`src/rtl/muldiv_hilo.sv`:
```
// muldiv_hilo: iterative shift-add multiply / restoring divide with HI/LO registers
module muldiv_hilo #(
  parameter int WIDTH = 32
) (
  input  logic             clk,
  input  logic             reset,
  input  logic             start,
  input  logic [1:0]       op,
  input  logic [WIDTH-1:0] srcA,
  input  logic [WIDTH-1:0] srcB,
  input  logic             hi_we,
  input  logic             lo_we,
  input  logic [WIDTH-1:0] wdata,
  output logic             busy,
  output logic             done,
  output logic [WIDTH-1:0] hi,
  output logic [WIDTH-1:0] lo
);

  localparam int CW = $clog2(WIDTH);
  localparam logic [CW-1:0] LAST = CW'(WIDTH - 1);

  typedef enum logic [1:0] {IDLE, RUN, FIX} state_t;

  state_t state, state_n;
  logic [CW-1:0] count;
  logic is_div, neg_q, neg_r, div_zero;
  // acc: upper product half (multiply) or partial remainder (divide)
  // q:   multiplier shifting out / dividend shifting out, quotient shifting in
  // m:   multiplicand or divisor magnitude
  logic [WIDTH-1:0] acc, q, m;
  logic sgn, a_neg, b_neg;
  logic [WIDTH-1:0] a_mag, b_mag;
  logic [WIDTH:0] add_sum, rem_sh, trial;
  logic [2*WIDTH-1:0] prod, prod_fix;
  logic [WIDTH-1:0] quo_fix, rem_fix;

  // operand magnitudes, one iteration step for each op class, and final sign fix-up
  always_comb begin
    sgn = ~op[0];
    a_neg = sgn & srcA[WIDTH-1];
    b_neg = sgn & srcB[WIDTH-1];
    a_mag = a_neg ? -srcA : srcA;
    b_mag = b_neg ? -srcB : srcB;
    add_sum = q[0] ? {1'b0, acc} + {1'b0, m} : {1'b0, acc};
    rem_sh = {acc, q[WIDTH-1]};
    trial = rem_sh - {1'b0, m};
    prod = {acc, q};
    prod_fix = neg_q ? -prod : prod;
    quo_fix = div_zero ? '1 : (neg_q ? -q : q);
    rem_fix = neg_r ? -acc : acc;
  end

  // state register
  always_ff @(posedge clk or posedge reset) begin
    if (reset) state <= IDLE;
    else state <= state_n;
  end

  // next state and busy flag
  always_comb begin
    state_n = state;
    busy = state != IDLE;
    case (state)
      IDLE: state_n = start ? RUN : IDLE;
      RUN: state_n = (count == LAST) ? FIX : RUN;
      FIX: state_n = IDLE;
      default: state_n = IDLE;
    endcase
  end

  // datapath: operand capture, iteration, result write-back and MTHI/MTLO
  always_ff @(posedge clk or posedge reset) begin
    if (reset) begin
      count <= '0;
      acc <= '0;
      q <= '0;
      m <= '0;
      is_div <= 1'b0;
      neg_q <= 1'b0;
      neg_r <= 1'b0;
      div_zero <= 1'b0;
      hi <= '0;
      lo <= '0;
      done <= 1'b0;
    end else begin
      done <= 1'b0;
      case (state)
        IDLE: begin
          if (hi_we) hi <= wdata;
          if (lo_we) lo <= wdata;
          if (start) begin
            count <= '0;
            acc <= '0;
            q <= a_mag;
            m <= b_mag;
            is_div <= op[1];
            neg_q <= a_neg ^ b_neg;
            neg_r <= a_neg;
            div_zero <= srcB == '0;
          end
        end
        RUN: begin
          count <= count + 1'b1;
          if (is_div) begin
            acc <= trial[WIDTH] ? rem_sh[WIDTH-1:0] : trial[WIDTH-1:0];
            q <= {q[WIDTH-2:0], ~trial[WIDTH]};
          end else begin
            acc <= add_sum[WIDTH:1];
            q <= {add_sum[0], q[WIDTH-1:1]};
          end
        end
        FIX: begin
          {hi, lo} <= is_div ? {rem_fix, quo_fix} : prod_fix;
          done <= 1'b1;
        end
        default: ;
      endcase
    end
  end

endmodule
```
`config.mk`:
```
export PLATFORM = asap7
export DESIGN_NAME = muldiv_hilo
export DESIGN_NICKNAME = d
export VERILOG_FILES = /design/src/rtl/muldiv_hilo.sv
export SDC_FILE = /design/constraint.sdc
export NUM_CORES = 1
export LEC_CHECK = 0
export ABC_AREA = 1
export BUFFER_PORTS_ARGS = -buffer_cell BUFx2_ASAP7_75t_R
export CELL_PAD_IN_SITES_DETAIL_PLACEMENT = 0
export CELL_PAD_IN_SITES_GLOBAL_PLACEMENT = 1
export CORE_ASPECT_RATIO = 1.2
export CORE_UTILIZATION = 49
export CORNER = BC
export DETAILED_ROUTE_END_ITERATION = 6
export GPL_TIMING_DRIVEN = 0
export PLACE_DENSITY = 0.95
export SYNTH_ARGS = -nofsm -noshare
export SYNTH_HDL_FRONTEND = slang
export SYNTH_SLANG_ARGS = --single-unit
```
`constraint.sdc`:
```
# times in ps, capacitances in fF
create_clock -name clk -period 475 [get_ports clk]
set_input_delay 71.25 -clock clk [delete_from_list [all_inputs] [get_ports clk]]
set_output_delay 71.25 -clock clk [all_outputs]
set_load 10 [all_outputs]
```
==> results of run 1 <==
cells in the mapped netlist (12+ instances only):
cell type,number
NAND2x2,42
NOR2x2,12
INVx2,22
AND2x2,117
AO21x1,259
XNOR2x2,46
OR2x2,13
AND4x1,20
XOR2x2,123
OAI21x1,234
BUFx6f,23
INVx1,371
NOR3x1,19
NOR2x1,272
AND3x1,68
NAND3x1,24
DFFASRHQNx1,172
AOI21x1,261
BUFx2,106
BUFx3,21
OA21x2,84
NAND2x1,328
OR4x1,12
MAJx2,18
sequential cells by signal, summed over array words and instances, names as in the netlist, 2 cells and up:
| register | flops |
|---|---|
| m | 32 |
| acc | 32 |
| state | 2 |
| q | 32 |
| lo | 32 |
| count | 5 |
| hi | 32 |
through the flow:
step | std cells | power, uW | instance area (um^2) | utilization [%] | setup slack, ps
CTS | 3317 | 9500 | 347 | 54.9 | 134
global placement | 3282 | 8750 | 337 | 53.4 | -46.5
global route | 3317 | 9840 | 347 | 54.9 | 126
finish | 3317 | 9550 | 347 | 54.9 | 130
detailed placement | 3285 | 8820 | 338 | 53.5 | 141
floorplan | 2910 | 7890 | 319 | - | 80.0
metal layers:
| layer | up-vias | wire length, um | track usage, % |
|---|---|---|---|
| M6 | 8 | 7 | 0.102 |
| M3 | 1736 | 4460 | 30.8 |
| M7 | - | 32 | 0.424 |
| M4 | 159 | 898 | 2.80 |
| M2 | 13800 | 2770 | 29.5 |
| M5 | 8 | 230 | 3.01 |
| M1 | 9336 | - | - |
worst max path at each step:
stage                     startpoint  depth (start not counted)  slack, ps                  end
finish              m[1]$_DFFE_PP0P_                         14        130  acc[25]$_DFFE_PP0P_
global route        m[1]$_DFFE_PP0P_                         14        126  acc[20]$_DFFE_PP0P_
CTS                 m[1]$_DFFE_PP0P_                         14        134  acc[20]$_DFFE_PP0P_
detailed placement  m[1]$_DFFE_PP0P_                         14        141  acc[20]$_DFFE_PP0P_
global placement               reset                          2        -46     m[1]$_DFFE_PP0P_
floorplan                      reset                          1         80   acc[0]$_DFFE_PP0P_
layout by cell type, fill, tap and decap left out, types with 19 or more instances in the layout:
| master | netlist | final |
|---|---|---|
| INVx1 | 371 | 370 |
| NAND2x1 | 328 | 328 |
| BUFx2 | 106 | 275 |
| NOR2x1 | 272 | 272 |
| AOI21x1 | 261 | 261 |
| AO21x1 | 259 | 259 |
| OAI21x1 | 234 | 234 |
| DFFASRHQNx1 | 172 | 172 |
| TIEHIx1 | 1 | 172 |
| XOR2x2 | 123 | 123 |
| AND2x2 | 117 | 117 |
| OA21x2 | 84 | 84 |
| AND3x1 | 68 | 68 |
| XNOR2x2 | 46 | 46 |
| NAND2x2 | 42 | 42 |
| NAND3x1 | 24 | 24 |
| BUFx6f | 23 | 23 |
| INVx2 | 22 | 22 |
| BUFx3 | 21 | 21 |
| AND4x1 | 20 | 20 |
| NOR3x1 | 19 | 19 |
| BUFx16f | 0 | 19 |
power groups by stage:
stage | Combinational [uW] | Clock (uW) | Sequential (uW)
detailed placement | 7620 | 0 | 1200
CTS | 7630 | 681 | 1190
global route | 7940 | 700 | 1210
finish | 7680 | 677 | 1190
global placement | 7550 | 0 | 1210
floorplan | 6720 | 0 | 1170
logic make-up (layout without fill, tap and decap cells):
kind of cell	after synthesis	in the layout	share of synthesized area [%]
XOR/XNOR	177	177	9.14
AO/OA/AOI/OAI	873	873	30.1
flip-flops	172	172	20.9
other	1	172	0.0140
buffers and inverters	560	763	10.4
adder cells (fa/ha/maj)	20	20	0.889
AND/OR/NAND/NOR	936	936	28.5
cell type report:
cell class | instances | area (um^2)
clock inverters | 9 | 1.84
multi-input cells | 2006 | 214
fillers | 3388 | 285
well taps | 204 | 5.95
repair buffers | 171 | 13.2
clock buffers | 23 | 6.49
flip-flops and latches | 172 | 65.2
tie cells | 172 | 7.52
plain buffers | 159 | 14.2
inverters | 401 | 18.2
==> summary.md, run 1 <==
| Metric | Value |
|---|---|
| Hold Fails Final Rpt | `0` |
| DRT iter0 DRCs | `466` |
| Clock latency on the worst-skew pair | `66 ps` |
| Pwr Density | `27,600 nW/um^2` |
| Number of vias per cell | `7.55` |
| Post-DRT Antenna Nets | `0` |
| Cell-internal power | `4450 uW` |
| Cts repair resizes | `0` |
| Number of clock sinks | `172` |
| Clock-pin slew on the worst setup and hold paths | `11 ps` |
| Period utilization | `72.6%` |
| Status | `completed` |
| R2r setup slk | `130 ps` |
| Worst r2r src | `m[1]$_DFFE_PP0P_` |
| Area Overhead vs Synth | `11.2%` |
| Maximum number of pins on one net before global-route repair | `53` |
| Share of the synthesized area in the top cell type | `20.9%` |
| Final hold slack | `20.6 ps` |
| DIE HEIGHT | `29.6 um` |
| Max clock buf depth | `2` |
| Max rail drop VDD | `8.12 mV` |
| Max Transition Viols Final | `0` |
| # Post-CTS Setup Buffers | `0` |
| Syn Inst Count | `2,739` |
| Grt total ovfl | `0` |
| R2R Path End | `acc[25]$_DFFE_PP0P_` |
| Initial Util | `49.3%` |
| Switching share of power | `53.4%` |
| Root buffer cell | `BUFx8` |
| Vias in the first global route | `22,700` |
| Crit path time final | `345 ps` |
| Die Area | `741 um^2` |
| Worst slew pin tran | `109 ps` |
| Synthesized area per cell | `0.114 um^2` |
| Residual DRC count | `0` |
| # port buffers | `168` |
| H-tree levels | `4` |
| Synth area leaders | `DFFASRHQNx1 21%, AOI21x1 9.8%, NAND2x1 9.2%, OAI21x1 8.8%, NOR2x1 7.6%` |
| Leak Pwr | `0.197 uW` |
| Final clock skew | `7.90 ps` |
| CP Max Fanout | `10` |
| Asr flop ratio synth | `100%` |
| Clock share of power | `7.1%` |
| Slowest stage delay, CP | `54 ps` |
| Setup violations, final | `0` |
| Upper clock frequency limit | `2900 MHz` |
| Sequential area share after synthesis | `20.9%` |
| Num CTS Buffers | `17` |
| Buf/Inv on CP | `3` |
| Critical Path AT | `391 ps` |
| Global placer's final weighted congestion | `0.704` |
| WP data required | `521 ps` |
| Net Switching | `5100 uW` |
| CP most frequent cell | `OAI21x1` |
| Num ports | `169` |
| Share of post-route cells with drive strength above 1 | `27.4%` |
| Synth Cell Area | `312 um^2` |
| Final nets | `3,205` |
| DRT Pass-1 Iters | `4` |
| WL per Instance | `2.53 um` |
| CP delay by family, top | `compound AO/OA/AOI/OAI gates` |
| Total GRT Usage | `13.8%` |
| Crit path kind | `flop to flop` |
| Synth cell types | `43` |
| CTS Hold Bufs | `0` |
| FP Rows | `102` |
| HPWL after detailed placement | `7.14 mm` |
| Startpoint Class | `flop` |
| Crit. End Element | `flop` |
| WL final | `8.40 mm` |
| Slowest-stage cell, CP | `DFFASRHQNx1` |
| Setup TNS | `0 ps` |
| DR vias | `25,000` |
| First-pass GRT wire length | `12.6 mm` |
| Worst rel slew slack | `66.0%` |
| Synth warn | `1` |
| Synth Register Bits | `172` |
| Sequential Power Share | `12.5%` |
| Top FF cell, synth | `DFFASRHQNx1` |
| Antenna diodes | `0` |
| RSZ-0062 raised after global routing | `no` |
| Worst hold path type | `input port to asynchronous set/reset pin` |
| Yosys top cell by area | `DFFASRHQNx1` |
| CTS tree | `built` |
| Core area | `632 um^2` |
| Worst r2r path cells | `14` |
| Critical path cell sequence | `INVx1, FAx1, INVx1, NOR2x1, OAI21x1, OAI21x1, NAND2x1, AOI21x1, OAI21x1, NAND2x2, BUFx6f, AOI21x1, AOI21x1, OAI21x1` |
| Max_cap viols | `0` |
| Die Wd | `25.0 um` |
| Comb pwr share | `80.4%` |
(Power assumes the default switching activity.)
==> inputs of run 2 (changes only) <==
Settings changed: CORE_UTILIZATION 49 to 44, PLACE_DENSITY 0.95 to 0.92.
Clock period 475 ps to 290 ps, I/O delays scaled along.
==> summary.md, run 2 (synthesis results as in run 1) <==
| Metric | Value |
|---|---|
| Status | `finished with violations` |
| Violated checks | `hold timing, setup timing` |
| Global placer's final weighted congestion | `0.664 (-5.7%)` |
| Critical Path AT | `367 ps (-24 ps)` |
| Slowest stage delay, CP | `48 ps (-6 ps)` |
| R2r setup slk | `-33 ps (-164 ps)` |
| Worst r2r path cells | `16 (+2)` |
| Number of clock sinks | `172 (unchanged)` |
| Initial Util | `44.5% (-4.8 points)` |
| WL per Instance | `2.51 um (-1.0%)` |
| RSZ-0062 raised after global routing | `yes` |
| WL final | `8.48 mm (+0.90%)` |
| Commonest non-fill, non-tap cell in the layout | `INVx1` |
| Final WS setup | `-33.4 ps (-164 ps)` |
| Num CTS Buffers | `17 (unchanged)` |
| Setup violations, final | `33 (+33)` |
| Residual DRC count | `0 (unchanged)` |
| Antenna diodes | `0 (unchanged)` |
| First-pass GRT wire length | `12.5 mm (-0.25%)` |
| Setup TNS | `-834 ps (-834 ps)` |
| DIE HEIGHT | `31.2 um (+5.2%)` |
| Die Area | `819 um^2 (+11%)` |
| Slowest-stage cell, CP | `DFFASRHQNx1` |
| Max clock buf depth | `2 (unchanged)` |
| DR vias | `24,800 (-0.88%)` |
| Buf/Inv on CP | `4 (+1)` |
| R2R Path End | `acc[12]$_DFFE_PP0P_` |
| Worst rel slew slack | `39.1% (-27 points)` |
| Max_cap viols | `0 (unchanged)` |
| Startpoint Class | `flop` |
| Maximum number of pins on one net before global-route repair | `62 (+17%)` |
| Max rail drop VDD | `14.7 mV (+81%)` |
| HPWL after detailed placement | `7.10 mm (-0.62%)` |
| Hold Fails Final Rpt | `3 (+3)` |
| DRT Pass-1 Iters | `4 (unchanged)` |
| Clock-pin slew on the worst setup and hold paths | `17 ps (+6 ps)` |
| Max Transition Viols Final | `0 (unchanged)` |
| Period utilization | `112% (+39 points)` |
| Share of post-route cells with drive strength above 1 | `28.9% (+1.5 points)` |
| Clock latency on the worst-skew pair | `78 ps (+12 ps)` |
| Hold worst-path end | `q[0]$_DFFE_PP0P_` |
| Worst hold path type | `input port to flop` |
| CP most frequent cell | `OAI21x1` |
| DRT iter0 DRCs | `422 (-9.4%)` |
| Upper clock frequency limit | `3090 MHz (+6.6%)` |
| Grt total ovfl | `0 (unchanged)` |
| WP data required | `334 ps (-188 ps)` |
| CTS tree | `built` |
| Hold Path Origin | `srcA[0]` |
| Critical path cell sequence | `INVx1, NAND2x1, INVx1, FAx1, INVx1, NOR2x1, OAI21x1, OAI21x1, NAND2x1, AOI21x1, OAI21x1, NAND2x2, BUFx12f, NAND2x2, AOI21x1, OAI21x1` |
| Final clock skew | `23.2 ps (+15.3 ps)` |
| Root buffer cell | `BUFx8` |
| Total GRT Usage | `12.4% (-1.4 points)` |
| Highest-count cells in the layout ignoring fill and taps | `369 x INVx1, 321 x NAND2x1, 303 x BUFx2, 272 x NOR2x1, 261 x AOI21x1` |
| CP Max Fanout | `10 (unchanged)` |
| Crit. End Element | `flop` |
| Worst slew pin tran | `195 ps (+86.0 ps)` |
| Post-DRT Antenna Nets | `0 (unchanged)` |
| Die Wd | `26.3 um (+5.1%)` |
| Crit path time final | `323 ps (-21.4 ps)` |
| Core area | `700 um^2 (+11%)` |
| Pwr Density | `45,300 nW/um^2 (+64%)` |
| Number of vias per cell | `7.34 (-2.8%)` |
| Final hold slack | `-1.57 ps (-22.2 ps)` |
| CP delay by family, top | `compound AO/OA/AOI/OAI gates` |
| Vias in the first global route | `22,000 (-2.9%)` |
| # port buffers | `168 (unchanged)` |
| Num ports | `169 (unchanged)` |
| Leak Pwr | `0.201 uW (+1.8%)` |
| Final nets | `3,259 (+1.7%)` |
| Crit path kind | `flop to flop` |
| Area Overhead vs Synth | `13.0%` |
| H-tree levels | `4 (unchanged)` |
| Worst Hold Path Cells | `4` |
| FP Rows | `107 (+4.9%)` |
| Worst r2r src | `m[0]$_DFFE_PP0P_` |
[run 2: changes by cell type in the layout (fill, tap and decap cells not counted), moves of 2 or more]
cell,delta
BUFx12,-4
BUFx2,+28
BUFx3,+19
BUFx6f,+8
CKINVDCx6p67,+2
INVx4,+2
NAND2x1,-7
NAND2x2,+7
[run 2: area by class of cell]
type	instances	area, um^2
tie cells	172	7.52
fillers	3827	348
repair buffers	225	17.5
well taps	214	6.24
clock inverters	14	3.27
multi-input cells	2006	215
inverters	401	18.2
plain buffers	159	14.4
clock buffers	18	5.48
flip-flops and latches	172	65.2
[run 2: worst reg2reg max path, delay by kind of cell, from the launching register on]
family / cells / stage delay [ps]
flip-flops: 1 / 48
buffers and inverters: 4 / 64
AND/OR/NAND/NOR: 5 / 75
adder cells (fa/ha/maj): 1 / 22
AO/OA/AOI/OAI: 6 / 81
[run 2: per-layer routing]
metal | GRT usage (%) | wire length [um] | vias up | share of wire (%)
M1 | - | - | 9444 | -
M6 | 0 | 0 | 0 | 0
M3 | 27.0 | 4410 | 1474 | 52
M5 | 2.44 | 199 | 0 | 2.3
M7 | 0 | 0 | - | 0
M2 | 27.8 | 3020 | 13800 | 36
M4 | 2.52 | 857 | 136 | 10
[run 2: worst max-delay path by stage]
stage | start | slack, ps | end | cells past startpoint
final | m[0]$_DFFE_PP0P_ | -33 | acc[12]$_DFFE_PP0P_ | 16
after global routing | m[0]$_DFFE_PP0P_ | -40 | acc[12]$_DFFE_PP0P_ | 16
after CTS | m[0]$_DFFE_PP0P_ | -20 | acc[15]$_DFFE_PP0P_ | 16
after detailed placement | m[1]$_DFFE_PP0P_ | -49 | acc[15]$_DFFE_PP0P_ | 14
after global placement | m[1]$_DFFE_PP0P_ | -47 | acc[15]$_DFFE_PP0P_ | 14
after floorplan | m[1]$_DFFE_PP0P_ | 7 | q[0]$_DFFE_PP0P_ | 13
[run 2: power by group]
group,total (uW),internal (uW),switching [uW]
registers,1950,1570,372
logic,12900,5270,7660
clock network,1070,601,465
[run 2: through the flow]
| stage | setup slack (ps) | std cells | utilization [%] | power, uW | instance area (um^2) |
|---|---|---|---|---|---|
| detailed placement | -49.3 | 3294 | 48.3 | 14500 | 338 |
| global placement | -47.2 | 3292 | 48.2 | 14400 | 338 |
| CTS | -20.0 | 3354 | 49.9 | 15700 | 350 |
| finish | -33.4 | 3381 | 50.3 | 15900 | 352 |
| floorplan | 7.33 | 2910 | - | 12900 | 319 |
| global route | -40.4 | 3381 | 50.3 | 16400 | 352 |
[run 2: timing repair]
| action | CTS | global route |
|---|---|---|
| gates cloned | 4 | 0 |
| gates resized for setup | 18 | 11 |
| hold buffers | 16 | 15 |
| pin swaps | 22 | 11 |
| setup buffers | 8 | 12 |
| endpoints found under the setup margin | 33 | 40 |
| endpoints found under the hold margin | 24 | 18 |
==> inputs of run 3 (changes only) <==
Settings changed: CORE_ASPECT_RATIO 1.2 to default.
==> summary.md, run 3 (synthesis results as in run 1) <==
| Metric | Value |
|---|---|
| Pwr Density | `45,200 nW/um^2 (about the same)` |
| FP Rows | `98 (-8.4%)` |
| Placement Setup Slack | `-35.2 ps (+14.1 ps)` |
| H-tree levels | `4 (unchanged)` |
| Global placer's final weighted congestion | `0.630 (-5.2%)` |
| Status | `finished with violations` |
| Leak Pwr | `0.202 uW (+0.71%)` |
| Final WS setup | `-14.4 ps (+19.0 ps)` |
| Clock latency on the worst-skew pair | `70 ps (-9 ps)` |
| Setup violations, final | `32 (-3.0%)` |
| WL M2 | `3.20 mm (+6.2%)` |
| Residual DRC count | `0 (unchanged)` |
| Post-DRT Antenna Nets | `0 (unchanged)` |
| Setup TNS | `-310 ps (+525 ps)` |
| Routed M3 length | `4.01 mm (-9.1%)` |
| Max Transition Viols Final | `0 (unchanged)` |
| Total GRT Usage | `12.6% (+0.17 points)` |
| Routed wl M4 | `1.29 mm (+51%)` |
| Worst slew pin tran | `180 ps (-14.5 ps)` |
| Number of vias per cell | `7.47 (+1.7%)` |
| Crit path kind | `flop to flop` |
| Die Area | `819 um^2 (about the same)` |
| R2r setup slk | `-14 ps (+19 ps)` |
| Final core area utilization | `50.5% (+0.19 points)` |
| Crit path depth | `15 (-1)` |
| Die Wd | `28.6 um (+8.8%)` |
| Highest-count cells in the layout ignoring fill and taps | `369 x INVx1, 322 x NAND2x1, 293 x BUFx2, 271 x NOR2x1, 261 x AOI21x1` |
| WL per Instance | `2.53 um (+0.94%)` |
| Clock-pin slew on the worst setup and hold paths | `13 ps (-4 ps)` |
| Num ports | `169 (unchanged)` |
| CP most frequent cell | `NAND2x2` |
| Worst setup startpoint | `m[21]$_DFFE_PP0P_` |
| Slowest-stage cell, CP | `DFFASRHQNx1` |
| Worst Setup EP | `acc[29]$_DFFE_PP0P_` |
| Max clock buf depth | `2 (unchanged)` |
| Share of post-route cells with drive strength above 1 | `29.1% (+0.19 points)` |
| Worst hold path type | `input port to flop` |
| # port buffers | `168 (unchanged)` |
| WP data required | `333 ps (about the same)` |
| Commonest non-fill, non-tap cell in the layout | `INVx1` |
| Maximum number of pins on one net before global-route repair | `70 (+13%)` |
| First-pass GRT wire length | `12.8 mm (+1.8%)` |
| R2R Path End | `acc[29]$_DFFE_PP0P_` |
| Slowest stage delay, CP | `57 ps (+9 ps)` |
| CP delay by family, top | `simple AND/OR/NAND/NOR gates` |
| Num CTS Buffers | `17 (unchanged)` |
| CTS tree | `built` |
| DRT Pass-1 Iters | `4 (unchanged)` |
| Grt total ovfl | `0 (unchanged)` |
| Vias in the first global route | `21,900 (-0.49%)` |
| Worst rel slew slack | `43.6% (+4.5 points)` |
| Upper clock frequency limit | `3290 MHz (+6.2%)` |
| Crit path time final | `304 ps (-19.0 ps)` |
| Max_cap viols | `0 (unchanged)` |
| Hold Fails Final Rpt | `0 (-3)` |
| Filler cells | `3,884 (+1.5%)` |
| Max rail drop VDD | `19.9 mV (+36%)` |
| CP Max Fanout | `6 (-4)` |
| RSZ-0062 raised after global routing | `yes` |
| Buf/Inv on CP | `3 (-1)` |
| Final clock skew | `14.9 ps (-8.29 ps)` |
| Critical Path AT | `347 ps (-20 ps)` |
| Violated checks | `setup timing` |
| Worst r2r src | `m[21]$_DFFE_PP0P_` |
| Worst r2r path cells | `15 (-1)` |
| Antenna diodes | `0 (unchanged)` |
| Startpoint Class | `flop` |
| DR vias | `25,600 (+3.0%)` |
| Period utilization | `105% (-6.6 points)` |
| Fin area | `355 um^2 (+0.74%)` |
| Post-placement cell area | `339 um^2 (+0.28%)` |
| DRT iter0 DRCs | `489 (+16%)` |
| Number of clock sinks | `172 (unchanged)` |
| Final nets | `3,269 (+0.31%)` |
| HPWL after detailed placement | `7.10 mm (+0.10%)` |
| DIE HEIGHT | `28.6 um (-8.2%)` |
| Crit. End Element | `flop` |
| Root buffer cell | `BUFx8` |
| Core area | `703 um^2 (+0.36%)` |
| Critical path cell sequence | `INVx2, NAND2x1, NAND2x2, NOR2x2, NAND2x2, NOR2x2, NAND2x2, INVx2, OAI21x1, NAND3x1, NAND2x2, BUFx6f, NAND2x1, AOI21x1, OAI21x1` |
| WL final | `8.66 mm (+2.2%)` |
| Area Overhead vs Synth | `13.9%` |
| Initial Util | `44.3% (-0.16 points)` |
==> run 3: changes by cell type in the layout (fill, tap and decap cells not counted), moves of 2 or more <==
cell,change
BUFx2,-10
CKINVDCx6p67,-2
CKINVDCx8,+3
BUFx4f,+2
BUFx3,+19
==> run 3: what timing repair did <==
action / CTS / global route
gates cloned: 3 / 0
setup endpoints to repair: 33 / 34
hold buffers: 19 / 1
pin swaps: 15 / 14
setup buffers: 33 / 9
gates resized for setup: 21 / 3
hold endpoints to repair: 34 / 1
==> run 3: worst min path at each step <==
stage                        from            endpoint  slack, ps  depth (start not counted)
2_1_floorplan   lo[1]$_DFFE_PP0P_   lo[1]$_DFFE_PP0P_         37                          1
3_3_place_gp   lo[27]$_DFFE_PP0P_  lo[27]$_DFFE_PP0P_         38                          1
3_5_place_dp   lo[12]$_DFFE_PP0P_  lo[12]$_DFFE_PP0P_         38                          1
4_1_cts                  srcA[21]   q[21]$_DFFE_PP0P_        0.7                          4
5_1_grt                  srcA[21]   q[21]$_DFFE_PP0P_          1                          4
6_report                 srcA[21]   q[21]$_DFFE_PP0P_          4                          4
==> run 3: per-stage QoR <==
step | hold slack (ps) | std cells | total power [uW]
after floorplan | 36.9 | 2910 | 12900
after global placement | 38.1 | 3324 | 14400
after detailed placement | 38.4 | 3326 | 14500
after CTS | 0.675 | 3413 | 15900
after global routing | 1.33 | 3423 | 16500
final | 4.08 | 3423 | 16100
==> run 3: layout make-up <==
| type | instances | area [um^2] | share of cell area (%) |
|---|---|---|---|
| Tap cell | 246 | 7.17 | 2.02 |
| Sequential cell | 172 | 65.2 | 18.4 |
| Buffer | 159 | 14.5 | 4.07 |
| Clock buffer | 17 | 5.31 | 1.49 |
| Timing Repair Buffer | 235 | 18.5 | 5.22 |
| Tie cell | 172 | 7.52 | 2.12 |
| Inverter | 401 | 18.2 | 5.13 |
| Multi-Input combinational cell | 2006 | 215 | 60.4 |
| Clock inverter | 15 | 4.10 | 1.15 |
==> run 3: tightest hold or removal path, stage by stage <==
cell and delay (ps):
BUFx2 13, AOI21x1 7, OAI21x1 9, AOI21x1 6
==> run 3: metal layers <==
metal	vias to the layer above	global-route usage, %	share of wire, %
M7	-	0	0
M2	14100	31.3	37
M4	146	4.00	15
M6	0	0	0
M3	1899	24.0	46
M5	2	2.12	1.9
M1	9465	-	-
==> run 3: report_power, final <==
part | switching, uW | internal [uW]
Sequential | 351 | 1570
Clock | 506 | 589
Combinational | 7730 | 5310
